### src/rtl/neander_muldiv_ctrl.sv
// Sequences NEANDER-X MUL/DIV/MOD: accepts a request, launches the selected iterative engine, waits for done under a watchdog.
// Latency: accept at T, start pulse at T+1, response one cycle after the engine done strobe (or after the watchdog expires).
// Backpressure: one operation in flight; req_ready is low from accept until the response handshake completes; rsp_* held while stalled.
module neander_muldiv_ctrl #(
    parameter int TIMEOUT_CYCLES = 40,
    parameter int CNT_W          = 6
) (
    input  logic        clk,
    input  logic        rst_n,
    input  logic        req_valid,
    output logic        req_ready,
    input  logic [3:0]  req_op,
    input  logic [15:0] req_a,
    input  logic [15:0] req_b,
    input  logic        abort,
    output logic        mul_start,
    input  logic        mul_done,
    input  logic [15:0] mul_lo,
    input  logic [15:0] mul_hi,
    output logic        div_start,
    input  logic        div_done,
    input  logic [15:0] div_quot,
    input  logic [15:0] div_rem,
    input  logic        div_by_zero,
    output logic [15:0] op_a,
    output logic [15:0] op_b,
    output logic        rsp_valid,
    input  logic        rsp_ready,
    output logic [15:0] rsp_result,
    output logic [15:0] rsp_high,
    output logic        rsp_carry,
    output logic        rsp_timeout
);

    localparam logic [3:0] OP_MUL = 4'b1001;
    localparam logic [3:0] OP_DIV = 4'b1010;
    localparam logic [3:0] OP_MOD = 4'b1011;
    localparam logic [CNT_W-1:0] CNT_LAST = CNT_W'(TIMEOUT_CYCLES - 1);

    typedef enum logic [1:0] {
        S_IDLE   = 2'd0,
        S_LAUNCH = 2'd1,
        S_WAIT   = 2'd2,
        S_RESP   = 2'd3
    } state_t;

    typedef struct packed {
        logic [15:0] result;
        logic [15:0] high;
        logic        carry;
        logic        timeout;
    } rsp_t;

    state_t           state_q, state_d;
    logic [3:0]       op_q, op_d;
    logic [15:0]      a_q, a_d;
    logic [15:0]      b_q, b_d;
    logic [CNT_W-1:0] cnt_q, cnt_d;
    rsp_t             rsp_q, rsp_d;

    logic is_mul;
    logic is_div;
    logic sel_done;
    rsp_t cap;

    function automatic logic is_seq_op(input logic [3:0] op);
        return (op == OP_MUL) || (op == OP_DIV) || (op == OP_MOD);
    endfunction

    assign is_mul   = (op_q == OP_MUL);
    assign is_div   = (op_q == OP_DIV) || (op_q == OP_MOD);
    // Only the engine that was launched may complete the operation.
    assign sel_done = is_mul ? mul_done : div_done;

    always_comb begin
        cap = '0;
        if (is_mul) begin
            cap.result = mul_lo;
            cap.high   = mul_hi;
            cap.carry  = (mul_hi != 16'h0000);
        end else if (op_q == OP_DIV) begin
            cap.result = div_quot;
            cap.high   = div_rem;
            cap.carry  = div_by_zero;
        end else begin
            cap.result = div_rem;
            cap.high   = div_quot;
            cap.carry  = div_by_zero;
        end
    end

    always_comb begin
        state_d = state_q;
        op_d    = op_q;
        a_d     = a_q;
        b_d     = b_q;
        cnt_d   = cnt_q;
        rsp_d   = rsp_q;
        case (state_q)
            S_IDLE: begin
                if (req_valid) begin
                    op_d = req_op;
                    a_d  = req_a;
                    b_d  = req_b;
                    if (is_seq_op(req_op)) begin
                        state_d = S_LAUNCH;
                    end else begin
                        rsp_d   = '0;
                        state_d = S_RESP;
                    end
                end
            end
            S_LAUNCH: begin
                cnt_d   = '0;
                state_d = abort ? S_IDLE : S_WAIT;
            end
            S_WAIT: begin
                // Priority: abort, then done, then watchdog expiry.
                if (abort) begin
                    state_d = S_IDLE;
                end else if (sel_done) begin
                    rsp_d   = cap;
                    state_d = S_RESP;
                end else if (cnt_q == CNT_LAST) begin
                    rsp_d.result  = 16'h0000;
                    rsp_d.high    = 16'h0000;
                    rsp_d.carry   = 1'b1;
                    rsp_d.timeout = 1'b1;
                    state_d       = S_RESP;
                end else begin
                    cnt_d = cnt_q + 1'b1;
                end
            end
            S_RESP: begin
                if (rsp_ready) begin
                    state_d = S_IDLE;
                end
            end
            default: state_d = S_IDLE;
        endcase
    end

    always_ff @(posedge clk or negedge rst_n) begin
        if (!rst_n) begin
            state_q <= S_IDLE;
            op_q    <= '0;
            a_q     <= '0;
            b_q     <= '0;
            cnt_q   <= '0;
            rsp_q   <= '0;
        end else begin
            state_q <= state_d;
            op_q    <= op_d;
            a_q     <= a_d;
            b_q     <= b_d;
            cnt_q   <= cnt_d;
            rsp_q   <= rsp_d;
        end
    end

    assign req_ready   = (state_q == S_IDLE);
    assign mul_start   = (state_q == S_LAUNCH) && is_mul;
    assign div_start   = (state_q == S_LAUNCH) && is_div;
    assign op_a        = a_q;
    assign op_b        = b_q;
    assign rsp_valid   = (state_q == S_RESP);
    assign rsp_result  = rsp_q.result;
    assign rsp_high    = rsp_q.high;
    assign rsp_carry   = rsp_q.carry;
    assign rsp_timeout = rsp_q.timeout;

endmodule

### config.mk
export PLATFORM = ihp-sg13g2
export DESIGN_NAME = neander_muldiv_ctrl
export DESIGN_NICKNAME = d
export VERILOG_FILES = /design/src/rtl/neander_muldiv_ctrl.sv
export SDC_FILE = /design/constraint.sdc
export NUM_CORES = 1
export LEC_CHECK = 0
export BUFFER_PORTS_ARGS = -buffer_cell sg13g2_buf_4
export CORE_MARGIN = 24
export CORE_UTILIZATION = 40
export DETAILED_ROUTE_END_ITERATION = 7
export PLACE_DENSITY = 0.68
export SKIP_LAST_GASP = 1
export SYNTH_ARGS = -nofsm -noshare
export SYNTH_HDL_FRONTEND = slang
export SYNTH_SLANG_ARGS = --single-unit
### constraint.sdc
create_clock -name clk -period 1.85 [get_ports clk]
set_clock_uncertainty 0.1 [all_clocks]
set_input_delay 0.37 -clock clk [delete_from_list [all_inputs] [get_ports clk]]
set_output_delay 0.37 -clock clk [all_outputs]
set_load 0.005 [all_outputs]
# Word level (Yosys, flattened, before mapping)
# Cells that the tools add are included.
[totals] reg_bits=78 input_bits=108 out_inout_bits=70 wordCells=62
[classes] add_sub_neg=1 n_eq_ne=18 muxes=21 reduce_logical=13
[ops] operator="34-bit two-way mux" count=5
[ops] operator="34-bit one-hot mux with 2 select lines" count=1
[ops] operator="33-bit two-way mux" count=2
[ops] operator="4-bit equality test, second input constant" count=6
[ops] operator="6-bit two-way mux" count=3
[ops] operator="16-bit nonzero test" count=1
[ops] operator="2-bit two-way mux" count=7
[ops] operator="6-bit one-hot mux with 2 select lines" count=1
[ops] operator="2-bit inequality test, second input constant" count=5
[ops] operator="2-bit one-hot mux with 4 select lines" count=1
[ops] operator="6-bit by 1-bit adder with 6-bit output, second input constant" count=1
[ops] operator="6-bit equality test, second input constant" count=1
[ops] operator="5-bit AND reduction" count=1
[ops] operator="2-bit equality test, second input constant" count=2
[ops] operator="4-bit inequality test, second input constant" count=1
[ops] operator="4-bit AND reduction" count=1
[ops] operator="2-bit nonzero test" count=2
[ops] operator="1-bit logical OR" count=3
[ops] operator="3-bit inequality test, second input constant" count=1
[ops] operator="3-bit AND reduction" count=1
[ops] operator="2-bit by 1-bit equality test with 1-bit output, second input constant" count=1
[ops] operator="1-bit logical AND" count=2
[ops] operator="2-bit logical NOT" count=1
[ops] operator="2-bit by 1-bit inequality test with 1-bit output, second input constant" count=1
[ops] operator="other kinds (2)" count=2

# Logic depth before layout (Yosys ltp)
# Gate-level depths: netlist of the first run.
[depth] ltp_word=6 depth_mapped=9 ltp_nobuf=5

# Least setup slack after synthesis of the first run
# OpenSTA, ideal clock, no wires.
[synth_path] path_kind="flip-flop to flip-flop" start="reg cnt_q[0]" end="reg rsp_q (netlist bit rsp_carry)" setup_time_ns=0.122 arrival_ns=1.140 required_time_ns=1.628 slack_ns=0.489 path_stages_with_launch=10 path_buffers=4 period_less_slack_ns=1.361 cell_sequence="dfrbpq_1 > nand3_1 > buf_4 > or4_1 > and3_1 > buf_4 > a21oi_2 > buf_8 > buf_16 > mux2_1"
[synth_between] elab_chain_cells=3
[synth_rtl] item="start: declaration" line="58" source="logic [CNT_W-1:0] cnt_q, cnt_d;"
[synth_rtl] item="start signal: assignment" line="156" source="cnt_q <= cnt_d;"
[synth_rtl] item="6-bit equality test" line="124" source="end else if (cnt_q == CNT_LAST) begin"
[synth_rtl] item="3-bit inequality test (no line)"
[synth_rtl] item="5-bit AND reduction (no line)"
[synth_rtl] item="end signal: assignment" line="157" source="rsp_q <= rsp_d;"
[synth_rtl] item="end: declaration" line="59" source="rsp_t rsp_q, rsp_d;"
# No other way between the ends.
# A chain may end at the register's enable or synchronous reset.

# Worst setup path in the final report of the first run
[layout_path] start="reg state_q[1]" end="out mul_start"
[layout_between] elab_chain_cells=2
[layout_rtl] item="start: declaration" line="54" source="state_t state_q, state_d;"
[layout_rtl] item="start signal: assignment" line="152" source="state_q <= state_d;"
[layout_rtl] item="2-bit by 1-bit equality test with 1-bit output" line="162" source="assign mul_start = (state_q == S_LAUNCH) && is_mul;"
[layout_rtl] item="1-bit logical AND" line="162"
[layout_rtl] item="end: declaration" line="16" source="output logic mul_start,"
# No other way between the ends.

==> flow_metrics.env, run 1 <==
export IMPL_status="finished with violations"
export IMPL_violations="max-fanout violations"
export IMPL_hpwlAfterDp_mm=16.2
export IMPL_cts_tree="done"
export IMPL_p_sw_share_pct=22.2
export IMPL_initial_core_util_pct=41.5
export IMPL_ant_nets=0
export IMPL_clockRootBuffer="buf_4"
export IMPL_tightest_slew_ps=357
export IMPL_routed_wl_mm=19.0
export IMPL_synth_top_cell_area_share_pct=50.7
export IMPL_clk_path_buf_depth=2
export IMPL_metal2_length_mm=9.53
export IMPL_layout_common_cells="buf_4 (179), mux2_1 (98), dfrbpq_1 (78)"
export IMPL_synth_yosys_seq_area_share_pct=50.7
export IMPL_drtIter0Drc=93
export IMPL_avgSynthCellArea_um2=21.2
export IMPL_antenna_found_initial=0
export IMPL_metal3_length_mm=9.34
export IMPL_total_power_mw=7.11
export IMPL_crit_path_start_kind="flop"
export IMPL_hold_class="primary input to flop"
export IMPL_pwr_share_clk_pct=15.3
export IMPL_crit_type="flop to output port"
export IMPL_first_pass_iters=4
export IMPL_vias=3330
export IMPL_dieArea_um2=34300
export IMPL_hold_violations=0
export IMPL_layout_commonest_cell="buf_4"
export IMPL_grt_first_pass_wirelength_mm=28.0
export IMPL_syn_to_final_growth_pct=39.1
export IMPL_relSlewSlack_pct=85.8
export IMPL_rsz0062_at_grt="no"
export IMPL_row_count=35
export IMPL_die_x_um=185
export IMPL_core_region_area_um2=18200
export IMPL_crit_path_max_fanout=8
export IMPL_path_clk_slew_ps=30
export IMPL_ir_drop_mv=9.71
export IMPL_io_buffers=177
export IMPL_p_int_mw=5.53
export IMPL_fmax_ghz=0.592
export IMPL_worst_ep_arrival_time_ps=1220
export IMPL_power_frac_seq_pct=50.9
export IMPL_drt_wirelength_per_cell_um=33.6
export IMPL_htree_levels=4
export IMPL_fin_setup_tns_ps=0
export IMPL_min_period_ps=1690
export IMPL_grt_start_max_net_pins=17
export IMPL_cellLeakagePower_nw=576
export IMPL_worstHoldStart="abort"
export IMPL_num_nets_final=675
export IMPL_ys_warn_count=1
export IMPL_setup_viol=0
export IMPL_place_congestion=0.583
export IMPL_clk_latency_ps=330
export IMPL_synth_seq_cells=78
export IMPL_syn_cell_area_um2=7540
export IMPL_synth_nets=464
export IMPL_reg2reg_setup_slack_ps=210
export IMPL_power_density_nw_per_um2=677
export IMPL_drc=0
export IMPL_drv_cap=0
export IMPL_pwr_share_comb_pct=33.8
export IMPL_net_switching_power_mw=1.58
export IMPL_report_final_slew_viol_count=0
export IMPL_yosysTopAreaCell="dfrbpq_1"
export IMPL_grt_overflow=0
export IMPL_wl_metal4_um=169
export IMPL_finalCritPeriodShare_pct=91.3
export IMPL_netlist_instances=356
export IMPL_endpoint_kind="output port"
export IMPL_ios=178
export IMPL_worstSetupStartpoint="state_q[1]"
export IMPL_die_h_um=185
export IMPL_antenna_diode_count=0
export IMPL_synth_cell_types=30
export IMPL_cp_required_ps=1380
export IMPL_netlist_top_cells_area="dfrbpq_1 (51%), mux2_1 (24%), a21o_1 (6.1%)"
export IMPL_numCtsBuffers=17
export IMPL_cts_sinks=78
export IMPL_vias_per_cell=5.87
export IMPL_drv_fanout=1
export IMPL_grt_use_total_pct=7.47
export IMPL_final_layout_size_suffix_gt1_share_pct=37.2
export IMPL_grt_pass1_vias=3701
export IMPL_r2r_start="op_q[0]"
export IMPL_taps=0
per-stage QoR:
step	instances	utilization, %	instance area, um^2	worst slack [ps]	hold WS, ps
finish	567	57.8	10500	161	119
global route	567	57.8	10500	50.1	80.6
CTS	567	57.7	10500	2.81	109
detailed placement	548	55.5	10100	180	206
global placement	548	55.5	10100	268	211
floorplan	356	-	7540	489	177
area by class of cell:
type / count / area [um^2]
fillers: 919 / 7670
clock inverters: 2 / 10.9
inverters: 4 / 23.6
clock buffers: 17 / 392
repair buffers: 219 / 2910
flip-flops and latches: 78 / 3820
multi-input cells: 247 / 3330
layer usage:
| metal | global-route usage [%] | share of wire (%) | up-vias |
|---|---|---|---|
| Metal5 | 0 | 0 | - |
| Metal4 | 0 | 0.89 | 0 |
| Metal3 | 12.8 | 49 | 49 |
| Metal2 | 17.6 | 50 | 1531 |
| Metal1 | - | - | 1750 |
cells in the mapped netlist:
master	count
a21o_1	36
a21oi_1	2
a21oi_2	1
a22oi_1	4
and2_1	34
and3_1	2
and4_1	2
buf_1	10
buf_16	3
buf_2	9
buf_4	4
buf_8	1
dfrbpq_1	78
inv_1	4
mux2_1	98
mux2_2	3
nand2_1	8
nand2b_1	4
nand3_1	7
nand3b_1	1
nand4_1	3
nor2_1	10
nor2_2	1
nor2b_1	4
nor2b_2	1
nor3_1	3
nor4_1	7
o21ai_1	13
or2_1	1
or4_1	2
state kept, by name, summed over array words and instances, names as in the netlist:
register,flops
cnt_q,6
op_a,16
op_b,16
op_q,4
rsp_carry,1
rsp_high,16
rsp_result,16
rsp_timeout,1
state_q,2
power by group through the flow:
stage / logic, mW / registers [mW] / clock network (mW)
6_report: 2.40 / 3.62 / 1.09
5_1_grt: 2.60 / 3.69 / 1.18
4_1_cts: 2.44 / 3.63 / 1.12
3_5_place_dp: 2.45 / 3.64 / 0
3_3_place_gp: 2.41 / 3.63 / 0
2_1_floorplan: 1.35 / 3.56 / 0
critical path, stage by stage (launching register included):
cell and delay (ps):
dfrbpq_1 210, buf_1 150, inv_2 110, nand2_2 140, nor3_1 160, buf_4 130
cells by family after synthesis:
group                  count (synthesis)  share of synthesized area [%]
flip-flops                            78                           50.7
multiplexers                         101                           24.4
AO/OA/AOI/OAI                         56                           8.63
AND/OR/NAND/NOR                       90                           11.1
buffers and inverters                 31                           5.22
repair_timing:
action                                  CTS  global route
gates resized for setup                   0             2
endpoints found under the setup margin    0             2
setup buffers                             0             0
hold buffers                              0             0
worst paths after layout:
path                       cells past startpoint              to
max in group asynchronous                      3  rsp_result[13]
hold reg to reg                                1        op_a[15]
setup reg to reg                               7     rsp_high[3]
min in group asynchronous                      1         op_a[8]
hold / removal                                 2      state_q[1]
setup / recovery                               5       mul_start
(Power assumes the default switching activity.)
==> run 2, diff against run 1 <==
--- a/config.mk
+++ b/config.mk
@@ -5,9 +5,11 @@
 export SDC_FILE = /design/constraint.sdc
 export NUM_CORES = 1
 export LEC_CHECK = 0
+export ABC_AREA = 1
 export BUFFER_PORTS_ARGS = -buffer_cell sg13g2_buf_4
 export CORE_MARGIN = 24
 export CORE_UTILIZATION = 40
+export CTS_CLUSTER_SIZE = 7
 export DETAILED_ROUTE_END_ITERATION = 7
 export PLACE_DENSITY = 0.68
 export SKIP_LAST_GASP = 1
==> flow_metrics.env, run 2 <==
export IMPL_io_buffers=177
export IMPL_synth_yosys_seq_area_share_pct=49.4
export IMPL_crit_path_start_kind="flop"
export IMPL_min_period_ps=1620
export IMPL_tightest_slew_ps=231
export IMPL_antenna_diode_count=0
export IMPL_cp_required_ps=1930
export IMPL_crit_type="flop to flop"
export IMPL_initial_core_util_pct=41.0
export IMPL_cts_sinks=78
export IMPL_wl_metal4_um=328
export IMPL_die_h_um=187
export IMPL_cts_resized=0
export IMPL_vias=4225
export IMPL_setup_viol=0
export IMPL_layout_common_cells="buf_4 (177), nand2_1 (176), dfrbpq_1 (78)"
export IMPL_synth_common_cells="nand2_1 (176), dfrbpq_1 (78), a21oi_1 (68)"
export IMPL_metal2_length_mm=12.4
export IMPL_dieArea_um2=35000
export IMPL_layout_commonest_cell="buf_4"
export IMPL_metal3_length_mm=8.19
export IMPL_relSlewSlack_pct=90.8
export IMPL_grt_use_total_pct=7.95
export IMPL_fin_setup_tns_ps=0
export IMPL_drtIter0Drc=243
export IMPL_worst_ep_arrival_time_ps=1700
export IMPL_total_power_mw=8.18
export IMPL_ys_warn_count=1
export IMPL_clk_path_buf_depth=2
export IMPL_vias_per_cell=5.62
export IMPL_yosysTopAreaCell="dfrbpq_1"
export IMPL_drt_wirelength_per_cell_um=27.9
export IMPL_synth_nets=633
export IMPL_yosys_area_share_xor_xnor_pct=0
export IMPL_syn_cell_area_um2=7730
export IMPL_power_density_nw_per_um2=726
export IMPL_path_clk_slew_ps=30
export IMPL_grt_first_pass_wirelength_mm=30.7
export IMPL_netlist_instances=525
export IMPL_ios=178
export IMPL_ant_nets=0
export IMPL_synth_compound_area_share_pct=8.92
export IMPL_hold_buffers=0
export IMPL_drc=0
export IMPL_taps=0
export IMPL_rsz0062_at_grt="no"
export IMPL_fmax_ghz=0.618
export IMPL_synthSimpleGateAreaFrac_pct=27.8
export IMPL_finalCritPeriodShare_pct=87.5
export IMPL_hpwlAfterDp_mm=17.7
export IMPL_synth_top_cell_area_share_pct=49.4
export IMPL_die_x_um=187
export IMPL_numCtsBuffers=17
export IMPL_crit_path_max_fanout=8
export IMPL_yosysMostFrequentCell="nand2_1"
export IMPL_ys_flop_type="dfrbpq_1"
export IMPL_grt_overflow=0
export IMPL_cellLeakagePower_nw=569
export IMPL_report_final_slew_viol_count=0
export IMPL_avgSynthCellArea_um2=14.7
export IMPL_synth_cell_types=22
export IMPL_synth_seq_cells=78
export IMPL_postCtsSetupBuffers=0
export IMPL_muxShareOfSynthArea_pct=7.51
export IMPL_ir_drop_mv=13.3
export IMPL_row_count=36
export IMPL_final_layout_size_suffix_gt1_share_pct=28.2
export IMPL_endpoint_kind="flop"
export IMPL_grt_pass1_vias=4364
export IMPL_grt_start_max_net_pins=17
export IMPL_num_nets_final=860
export IMPL_core_region_area_um2=18900
export IMPL_drv_cap=0
export IMPL_drv_fanout=1
export IMPL_routed_wl_mm=21.0
export IMPL_first_pass_iters=4
export IMPL_htree_levels=4
export IMPL_hold_class="primary input to flop"
export IMPL_holdWs_ps=159
export IMPL_place_congestion=0.541
export IMPL_hold_violations=0
export IMPL_violations="max-fanout violations"
export IMPL_syn_to_final_growth_pct=45.7
export IMPL_final_util_pct=59.7
export IMPL_clk_latency_ps=290
export IMPL_status="finished with violations"
export IMPL_clockRootBuffer="buf_8"
export IMPL_synth_comb_area_leader="simple AND/OR/NAND/NOR gates"
export IMPL_netlist_top_cells_area="dfrbpq_1 (49%), nand2_1 (17%), a21oi_1 (8.0%)"
export IMPL_cts_tree="done"
export IMPL_antenna_found_initial=0
-- run 2: cell types whose count changed after synthesis, sizes merged, moves of 13 or more --
cell    previous run  this run
mux2             101        32
nand3              7        45
a21o              36         0
a21oi              3        68
nand2b             4        17
and2              34         0
nand2              8       180
inv                4        35
-- run 2: logic make-up (layout without fill, tap and decap cells) --
group,count (synthesis),count (layout)
AND/OR/NAND/NOR,272,272
flip-flops,78,78
AO/OA/AOI/OAI,76,76
buffers and inverters,67,294
multiplexers,32,32
-- run 2: path summary, 6_finish.rpt --
| kind | start | to | slack (ps) | depth (start not counted) |
|---|---|---|---|---|
| min | req_op[3] | op_q[3] | 160 | 3 |
| min in group asynchronous | rst_n | op_b[6] | 180 | 1 |
| max | state_q[1] | rsp_high[1] | 230 | 9 |
| min reg2reg | rsp_result[9] | rsp_result[9] | 190 | 2 |
| max reg2reg | state_q[1] | rsp_high[1] | 230 | 9 |
| max in group asynchronous | rst_n | op_a[3] | 950 | 3 |
-- run 2: per-layer routing --
metal   GRT usage (%)  part of all wire (%)  up-vias
Metal4          0.104                   1.6        0
Metal5              0                     0        -
Metal2           21.7                    59     1922
Metal1              -                     -     2233
Metal3           11.3                    39       70
-- run 2: through the flow --
step / cell area [um^2] / setup slack, ps / cells
finish: 11300 / 232 / 752
global route: 11300 / 86.3 / 752
CTS: 11300 / 254 / 752
detailed placement: 10500 / 252 / 733
global placement: 10500 / 303 / 733
floorplan: 7730 / 627 / 525
-- run 2: final cells by class --
| type | count | area [um^2] |
|---|---|---|
| Clock buffer | 17 | 749 |
| Multi-Input combinational cell | 380 | 3420 |
| Timing Repair Buffer | 240 | 3070 |
| Clock inverter | 2 | 10.9 |
| Inverter | 35 | 198 |
| Sequential cell | 78 | 3820 |
| Fill cell | 998 | 7610 |
-- run 2: where the power goes --
part | internal (mW) | total (mW) | switching, mW
clock network | 1.30 | 1.84 | 0.549
registers | 3.34 | 3.64 | 0.298
logic | 1.45 | 2.70 | 1.25
-- run 2: worst max-delay path: stages (launching register included) --
cell	delay (ps)
dfrbpq_1	230
inv_1	50
nor2_1	130
buf_1	220
buf_1	230
buf_1	200
nand3_1	110
a21oi_1	130
nand2_1	70
nand2_1	40
